--- src/rtl/router_pkg.sv ---
// router_pkg: packet field layout and FIFO word sizing shared by router port logic.
package router_pkg;
   localparam int PKT_WIDTH       = 64;
   localparam int CHILDREN_WIDTH  = 3;
   localparam int FIFO_WORD_WIDTH = PKT_WIDTH + CHILDREN_WIDTH;
   localparam int CHILDREN_POS    = PKT_WIDTH;
   localparam int VALID_BIT_POS   = 63;
   localparam int OP_POS          = 60;
   localparam int OP_WIDTH        = 3;
   localparam int SRC_POS         = 48;
   localparam int SRC_WIDTH       = 12;
   localparam int DST_POS         = 36;
   localparam int DST_WIDTH       = 12;
   localparam int PAYLOAD_WIDTH   = 36;

   typedef enum logic [OP_WIDTH-1:0] {
      OP_NOP    = 3'd0,
      OP_UNI    = 3'd1,
      OP_REDUCE = 3'd2,
      OP_BCAST  = 3'd3
   } pkt_op_e;

   typedef struct packed {
      logic [CHILDREN_WIDTH-1:0] children;
      logic                      valid;
      pkt_op_e                   op;
      logic [SRC_WIDTH-1:0]      src;
      logic [DST_WIDTH-1:0]      dst;
      logic [PAYLOAD_WIDTH-1:0]  payload;
   } fifo_word_t;
endpackage

--- src/rtl/fifo_ptr_ctrl.sv ---
// fifo_ptr_ctrl: pointers, occupancy counter, status flags and accept logic for pkt_peek_fifo.
// Optional `FIFO_STATS_EN adds high-water mark and overflow/underflow sticky flags.
module fifo_ptr_ctrl #(
   parameter int FifoLgSize       = 4,
   parameter int AlmostFullThresh = 12
) (
   input  logic                  clk,
   input  logic                  rst,
   input  logic                  wr_en,
   input  logic                  rd_en,
   input  logic                  pass,
   output logic [FifoLgSize-1:0] rd_ptr,
   output logic [FifoLgSize-1:0] wr_ptr,
   output logic [FifoLgSize:0]   fifo_counter,
   output logic                  do_rd,
   output logic                  do_wr,
   output logic                  buf_empty,
   output logic                  buf_full,
   output logic                  almost_full,
   output logic                  next_valid,
   output logic                  wr_drop
`ifdef FIFO_STATS_EN
   ,
   output logic [FifoLgSize:0]   hwm_out,
   output logic                  ovf_sticky,
   output logic                  unf_sticky
`endif
);
   localparam logic [FifoLgSize:0]   DEPTH = (FifoLgSize+1)'(1 << FifoLgSize);
   localparam logic [FifoLgSize:0]   AF    = (FifoLgSize+1)'(AlmostFullThresh);
   localparam logic [FifoLgSize:0]   CONE  = (FifoLgSize+1)'(1);
   localparam logic [FifoLgSize-1:0] PONE  = FifoLgSize'(1);

   logic [FifoLgSize:0] count_nxt;

   always_comb begin
      buf_empty   = fifo_counter == '0;
      buf_full    = fifo_counter == DEPTH;
      almost_full = fifo_counter >= AF;
      next_valid  = fifo_counter > CONE;
      do_rd       = rd_en & ~buf_empty;
      // a pop in the same cycle frees the slot a full FIFO needs for the push
      do_wr       = wr_en & pass & (~buf_full | do_rd);
      count_nxt   = (do_wr & ~do_rd) ? fifo_counter + CONE :
                    (do_rd & ~do_wr) ? fifo_counter - CONE : fifo_counter;
   end

   always_ff @(posedge clk or posedge rst) begin
      if (rst) begin
         rd_ptr       <= '0;
         wr_ptr       <= '0;
         fifo_counter <= '0;
         wr_drop      <= 1'b0;
      end else begin
         if (do_rd) rd_ptr <= rd_ptr + PONE;
         if (do_wr) wr_ptr <= wr_ptr + PONE;
         fifo_counter <= count_nxt;
         wr_drop      <= wr_en & ~do_wr;
      end
   end

`ifdef FIFO_STATS_EN
   always_ff @(posedge clk or posedge rst) begin
      if (rst) begin
         hwm_out    <= '0;
         ovf_sticky <= 1'b0;
         unf_sticky <= 1'b0;
      end else begin
         if (count_nxt > hwm_out) hwm_out <= count_nxt;
         if (wr_en & pass & buf_full & ~do_rd) ovf_sticky <= 1'b1;
         if (rd_en & buf_empty) unf_sticky <= 1'b1;
      end
   end
`endif
endmodule

--- src/rtl/pkt_peek_fifo.sv ---
// pkt_peek_fifo: FWFT packet FIFO exposing head and next word, with almost-full and invalid-write filter.
// Optional `FIFO_STATS_EN adds hwm_out, ovf_sticky and unf_sticky.
module pkt_peek_fifo
   import router_pkg::*;
#(
   parameter int DataWidth        = FIFO_WORD_WIDTH,
   parameter int FifoLgSize       = 4,
   parameter int AlmostFullThresh = 12,
   parameter int ValidBitPos      = VALID_BIT_POS,
   parameter int FilterInvalid    = 1
) (
   input  logic                 clk,
   input  logic                 rst,
   input  logic [DataWidth-1:0] buf_in,
   input  logic                 wr_en,
   input  logic                 rd_en,
   output logic [DataWidth-1:0] head_out,
   output logic                 head_valid,
   output logic [DataWidth-1:0] next_out,
   output logic                 next_valid,
   output logic                 buf_empty,
   output logic                 buf_full,
   output logic                 almost_full,
   output logic [FifoLgSize:0]  fifo_counter,
   output logic                 wr_drop
`ifdef FIFO_STATS_EN
   ,
   output logic [FifoLgSize:0]  hwm_out,
   output logic                 ovf_sticky,
   output logic                 unf_sticky
`endif
);
   localparam int DEPTH = 1 << FifoLgSize;

   logic [DataWidth-1:0]  mem [DEPTH];
   logic [FifoLgSize-1:0] rd_ptr, wr_ptr, nxt_ptr;
   logic                  pass, do_rd, do_wr;

   assign pass = (FilterInvalid == 0) | buf_in[ValidBitPos];

   fifo_ptr_ctrl #(
      .FifoLgSize      (FifoLgSize),
      .AlmostFullThresh(AlmostFullThresh)
   ) u_ctrl (
      .clk         (clk),
      .rst         (rst),
      .wr_en       (wr_en),
      .rd_en       (rd_en),
      .pass        (pass),
      .rd_ptr      (rd_ptr),
      .wr_ptr      (wr_ptr),
      .fifo_counter(fifo_counter),
      .do_rd       (do_rd),
      .do_wr       (do_wr),
      .buf_empty   (buf_empty),
      .buf_full    (buf_full),
      .almost_full (almost_full),
      .next_valid  (next_valid),
      .wr_drop     (wr_drop)
`ifdef FIFO_STATS_EN
      ,
      .hwm_out     (hwm_out),
      .ovf_sticky  (ovf_sticky),
      .unf_sticky  (unf_sticky)
`endif
   );

   always_ff @(posedge clk) begin
      if (do_wr) mem[wr_ptr] <= buf_in;
   end

   // gating keeps uninitialised storage from leaking X after reset
   always_comb begin
      nxt_ptr    = rd_ptr + FifoLgSize'(1);
      head_valid = ~buf_empty;
      head_out   = head_valid ? mem[rd_ptr] : '0;
      next_out   = next_valid ? mem[nxt_ptr] : '0;
   end
endmodule

--- config.mk ---
export PLATFORM = ihp-sg13g2
export DESIGN_NAME = pkt_peek_fifo
export DESIGN_NICKNAME = d
export VERILOG_FILES = /design/src/rtl/router_pkg.sv /design/src/rtl/fifo_ptr_ctrl.sv /design/src/rtl/pkt_peek_fifo.sv
export SDC_FILE = /design/constraint.sdc
export NUM_CORES = 2
export LEC_CHECK = 0
export ABC_AREA = 1
export ABC_CLOCK_PERIOD_IN_PS = 2400
export BUFFER_PORTS_ARGS = -buffer_cell sg13g2_buf_2
export CAP_MARGIN = 20
export CORE_ASPECT_RATIO = 0.6
export CORE_MARGIN = 20
export CORE_UTILIZATION = 68
export CTS_BUF_LIST = sg13g2_buf_2
export DETAILED_ROUTE_END_ITERATION = 16
export PLACE_DENSITY = 0.95
export SYNTH_ARGS = -nofsm -noshare
export SYNTH_HDL_FRONTEND = slang
export SYNTH_HIERARCHICAL = 1
export SYNTH_SLANG_ARGS = --single-unit
export TNS_END_PERCENT = 30
--- constraint.sdc ---
create_clock -name clk -period 2.4 [get_ports clk]
set_input_delay 0.12 -clock clk [delete_from_list [all_inputs] [get_ports clk]]
set_output_delay 0.12 -clock clk [all_outputs]
set_load 0.02 [all_outputs]
After elaboration in Yosys (flattened, before gate mapping)
Memory sizes are Yosys's and may differ from the RTL's.
Cells that the tools add are included.
{ "classes": {"n_eq_ne": 1, "reduce_logical": 2, "order_cmp": 2, "bitwise": 11, "addsub": 4, "mux": 6} }
{ "op_table": {"columns": ["op", "n"], "rows": [
  ["$mux W67", 2],
  ["$mux W5", 2],
  ["$add A4 B1 Y4 const B", 2],
  ["$and A1 B1 Y1", 6],
  ["$add A5 B1 Y5 const B", 1],
  ["$eq A5 B5 Y1 const B", 1],
  ["$ge A5 B4 Y1 const B", 1],
  ["$gt A5 B1 Y1 const B", 1],
  ["$logic_not A5 Y1", 1],
  ["$sub A5 B1 Y5 const B", 1],
  ["$not A1 Y1", 4],
  ["$mux W1", 2],
  ["$reduce_bool A2 Y1", 1],
  ["$or A1 B1 Y1", 1]
]} }
{ "word_totals": {"ram_bits": 1072, "elab_cells": 31, "inputBits": 71, "memories": 1, "register_bits": 14, "output_inout_bits": 145} }
{ "memory_table": {"columns": ["memory", "words", "width", "rd", "rd_clocked_by_memory_dff", "write_ports", "line_no", "rtl"], "rows": [
  ["mem", 16, 67, 2, 0, 1, "pkt_peek_fifo.sv:35", "logic [DataWidth-1:0] mem [DEPTH];"]
]} }

Depth between registers and ports, before layout
{ "depth": {"word_depth": 9, "mapped_depth": 15, "mapped_depth_nobuf": 10} }

Cells and area by module
The synthesis kept the hierarchy.
{ "modules_own_cells": {"columns": ["module", "n_inst", "cells_each", "area_per_inst_um2", "seq_area_each_um2"], "rows": [
  ["pkt_peek_fifo", 1, 8205, 113794.8, 52516.0],
  ["fifo_ptr_ctrl", 1, 80, 1286.4, 685.8]
]} }

Worst setup path after synthesis
Ideal clock, no wire load.
{ "synth_timing": {"path_type": "reg-to-reg", "from": "register u_ctrl.fifo_counter[2]", "to": "memory mem[5][4] in the netlist's numbering", "setup_ns": 0.129, "synth_period_minus_slack_ns": 1.339, "stages_incl_launch_ff": 12, "arrival_ns": 1.210, "path_slack_ns": 1.061, "required_time_ns": 2.271, "path_buffers": 4, "path_cell_list": "dfrbpq_1 nor2_2 nand3_1 nor2b_2 nor2b_2 nand3_1 buf_2 nor2b_1 buf_1 buf_4 buf_8 a21oi_1"} }
{ "synth_between": {"elab_chain_len": 7, "word_cells_on_any_way": 9, "classes_between": "eq/ne (1); mux (2); bitwise (5); reduce/logical (1)"} }
{ "synth_rtl": {"columns": ["element", "line_no", "rtl"], "rows": [
  ["from (decl)", "fifo_ptr_ctrl.sv:14", "output logic [FifoLgSize:0] fifo_counter,"],
  ["from (signal assigned)", "fifo_ptr_ctrl.sv:57", "fifo_counter <= count_nxt;"],
  ["$logic_not A5 Y1", "fifo_ptr_ctrl.sv:37", "buf_empty = fifo_counter == '0;"],
  ["$not A1 Y1", "fifo_ptr_ctrl.sv:41", "do_rd = rd_en & ~buf_empty;"],
  ["$and A1 B1 Y1", "fifo_ptr_ctrl.sv:41", null],
  ["$or A1 B1 Y1 *", "fifo_ptr_ctrl.sv:43", "do_wr = wr_en & pass & (~buf_full | do_rd);"],
  ["$and A1 B1 Y1 *", "fifo_ptr_ctrl.sv:43", null],
  ["net do_wr", "pkt_peek_fifo.sv:37", "logic pass, do_rd, do_wr;"],
  ["$mux W1 *", "pkt_peek_fifo.sv:69", "if (do_wr) mem[wr_ptr] <= buf_in;"],
  ["$mux W1 (implied by the code) *", "pkt_peek_fifo.sv:69", null],
  ["to (decl)", "pkt_peek_fifo.sv:35", null]
]} }
The timed path passes the listed nets; every way through them passes the cells marked *.

Worst setup path in the final report
{ "layout_timing": {"from": "register u_ctrl.fifo_counter[2]", "to": "memory mem[12][43] in the netlist's numbering"} }
Same word-level chain as after synthesis.

==> results.py <==
metrics = {
    "critical_path": {
        "arrival_ns": 3.44,
        "slowest_stage": "dlygate4sd3_1",
        "path_common_cell": "nor2b_2",
        "worstPathRequired_ns": 3.08,
        "end_kind": "register",
        "crit_path_start_kind": "register",
        "crit_type": "register to register",
        "crit_chain": "nor2_2, nand3_1, nor2b_2, nor2b_2, dlygate4sd3_1, inv_1, nor3_2, nand2_1, buf_8, buf_4, buf_1, o21ai_1",
        "slowest_delay_ns": 0.47,
        "cp_max_fo": 8,
    },
    "synthesis": {
        "synth_cell_type_count": 28,
        "yosys_register_bits": 1086,
        "yosys_warnings": 4,
        "yosys-top-cells-area": "dfrbpq_1 (46%), nand2_1 (17%), o21ai_1 (8.0%)",
        "syn_area_sq_um": 115000,
        "yosysTopAreaCell": "dfrbpq_1",
        "synth_cells": 8285,
        "synth-seq-area-share_pct": 46.2,
        "syn_area_per_cell_sq_um": 13.9,
        "synth_top_area_share_pct": 46.2,
    },
    "pwr": {
        "finalPower_mw": 106,
        "peakVddDrop_mv": 59.8,
        "p_leak_nw": 2870,
        "power_density_nw_per_um2": 729,
    },
    "floorplanning": {
        "ios": 216,
        "dieHeight_microns": 359,
        "core_area_sq_um": 167000,
        "rows": 83,
        "start_util_pct": 69.1,
        "die_w_microns": 571,
        "dieArea_sq_um": 205000,
        "taps": 0,
    },
    "grt": {
        "grt_pass1_wl_mm": 516,
        "grt_max_degree": 17,
        "antenna_found_initial": 1,
        "grt_use_total_pct": 21.2,
        "grt.overflow.total": 0,
        "grt_pass1_vias": 67100,
    },
    "hold_path": {
        "hold_class": "primary input to register",
    },
    "sta": {
        "drv_slew": 0,
        "max_slew.worst_pin.slew_ns": 0.519,
        "relSlewSlack_pct": 79.3,
        "setup_violations": 585,
        "drv_fanout": 1,
        "fmax_mhz": 363,
        "rsz0062_at_grt": "yes",
        "tns_ns": -72.72,
        "period_share_pct": 115,
        "finClkSkew_ns": 0.105,
        "fin_crit_ns": 2.76,
        "fin_ws_ns": -0.356,
        "hold_violations": 0,
    },
    "clock_tree": {
        "cts.sinks": 1086,
        "path_clk_slew_ns": 0.09,
        "clk_latency_ns": 0.91,
        "cts_root_buf": "buf_2",
        "cts_max_path_buffers": 4,
        "cts_buffers": 312,
        "cts_tree": "built",
        "htree_num_levels": 6,
    },
    "final_layout": {
        "layout-drive-gt1-share_pct": 17.9,
        "diodes": 0,
        "stdcell_count": 10800,
        "nets": 10700,
        "fillers": 4056,
        "area_growth_pct": 26.8,
    },
    "routing": {
        "avgViaCountPerCell": 7.94,
        "dr.pass1.iters": 9,
        "routed_wl_mm": 470,
        "drtIter0Drc": 15200,
        "vias": 85400,
        "drc": 0,
        "postRouteAntennaNets": 0,
        "wl_per_cell_microns": 43.7,
    },
    "run": {
        "cap_violations": 0,
    },
    "placed_design": {
        "dp.cells": 10000,
        "portBuffers": 215,
        "post-dp-hpwl_mm": 237,
        "place_congestion": 0.539,
    },
    "run_status": {
        "failed_checks": "max-fanout violations, negative setup slack",
        "status": "finished, violations left",
    },
}
-- where the power goes --
group / internal [mW] / switching [mW] / total (mW)
Clock: 2.93 / 5.95 / 8.87
Combinational: 24.1 / 31.7 / 55.9
Sequential: 35.5 / 6.17 / 41.6
Total: 62.5 / 43.8 / 106
-- cell usage after synthesis --
master / n
nand4_1: 20
a22oi_1: 115
nor2b_2: 2
tiehi: 1
nor3_1: 47
nor2_2: 6
a21oi_1: 596
nand2_1: 2680
nand3_1: 677
and3_1: 1
nand2b_1: 3
buf_2: 309
nor2b_1: 327
and2_1: 1
xnor2_1: 6
inv_2: 5
buf_16: 11
dfrbpq_1: 1086
o21ai_1: 1016
nor3_2: 2
buf_4: 131
inv_1: 255
nand3b_1: 1
nand2_2: 12
buf_8: 163
xor2_1: 4
nor2_1: 708
buf_1: 100
-- placed cells by master, fill, tap and decap left out, types with 4 or more instances in the layout --
cell / n
o21ai_1: 1016
dfrbpq_1: 1082
nor2b_1: 283
nand2_2: 304
buf_2: 637
a21oi_1: 463
nor3_1: 39
nand4_1: 20
inv_4: 4
inv_1: 328
tiehi: 1072
nor2b_2: 46
a21oi_2: 133
inv_2: 16
buf_8: 391
buf_16: 138
buf_1: 581
nand2_1: 2388
nor3_2: 10
xor2_1: 4
nand3_1: 677
nor2_2: 106
nor2_1: 608
buf_4: 131
dfrbpq_2: 4
a22oi_1: 115
xnor2_1: 6
dlygate4sd3_1: 147
-- routing by layer --
metal	part of all wire, %	global-route usage (%)	wire [microns]	up-vias
Metal1	-	-	-	31500
Metal2	35	48.6	163000	37200
Metal3	35	32.5	165000	14400
Metal4	27	5.54	127000	2273
Metal5	3.2	0.415	14800	-
-- state kept, by name (all words and copies together), names as in the netlist --
name	cells
mem	1072
u_ctrl/wr_drop	1
u_ctrl/wr_ptr	4
u_ctrl/fifo_counter	5
u_ctrl/rd_ptr	4
-- final timing paths --
path / from / end / slack (ns) / cells past startpoint
max: u_ctrl/fifo_counter[2] / mem[12][43] / -0.36 / 12
min: rd_en / u_ctrl/wr_ptr[2] / 0.13 / 5
max reg2reg: u_ctrl/fifo_counter[2] / mem[12][43] / -0.36 / 12
min reg2reg: mem[4][38] / mem[4][38] / 0.30 / 2
max in group asynchronous: rst / u_ctrl/fifo_counter[1] / 1.74 / 4
min in group asynchronous: rst / u_ctrl/rd_ptr[2] / 0.14 / 3
-- critical path: cells and delay by family, from the launching register on --
| family | cells | cell delay, ns |
|---|---|---|
| AO/OA/AOI/OAI | 1 | 0.25 |
| flip-flops | 1 | 0.28 |
| buffers and inverters | 5 | 1.10 |
| AND/OR/NAND/NOR | 6 | 0.95 |
-- repair_timing --
| action | in CTS | in global routing |
|---|---|---|
| hold endpoints to repair | 1087 | 43 |
| pin swaps | 38 | 350 |
| hold buffers | 140 | 7 |
| gates resized for setup | 603 | 1466 |
| setup endpoints to repair | 135 | 537 |
| setup buffers | 27 | 150 |
-- cell families (layout without fill, tap and decap cells) --
kind of cell | after synthesis | after routing | share of synthesized area (%)
and+or+nand+nor | 4487 | 4487 | 30.1
xor gates and xnor gates | 10 | 10 | 0.126
DFF | 1086 | 1086 | 46.2
other | 1 | 1072 | 0.00631
AOI/OAI and AO/OA | 1727 | 1727 | 13.8
buffers and inverters | 974 | 2377 | 9.73
-- stage by stage --
stage | setup WS [ns] | instance area, sq um | hold WS [ns] | util (%)
after global placement | 0.300 | 125000 | 0.278 | 74.8
after CTS | -0.189 | 134000 | 0.00256 | 80.2
after global routing | -0.496 | 146000 | 0.00922 | 87.6
final | -0.356 | 146000 | 0.133 | 87.6
after detailed placement | 0.255 | 125000 | 0.281 | 74.8
after floorplan | 1.06 | 123000 | 0.210 | -
-- layout make-up --
type	count	area, sq um	share of cell area (%)
Sequential cell	1086	53200	36.5
Multi-Input combinational cell	6224	53000	36.4
Timing Repair Buffer	1688	26700	18.3
Tie cell	1072	7780	5.33
Clock buffer	337	3060	2.10
Inverter	260	1530	1.05
Clock inverter	92	537	0.368
No activity file was read; power rests on OpenSTA's default activity.
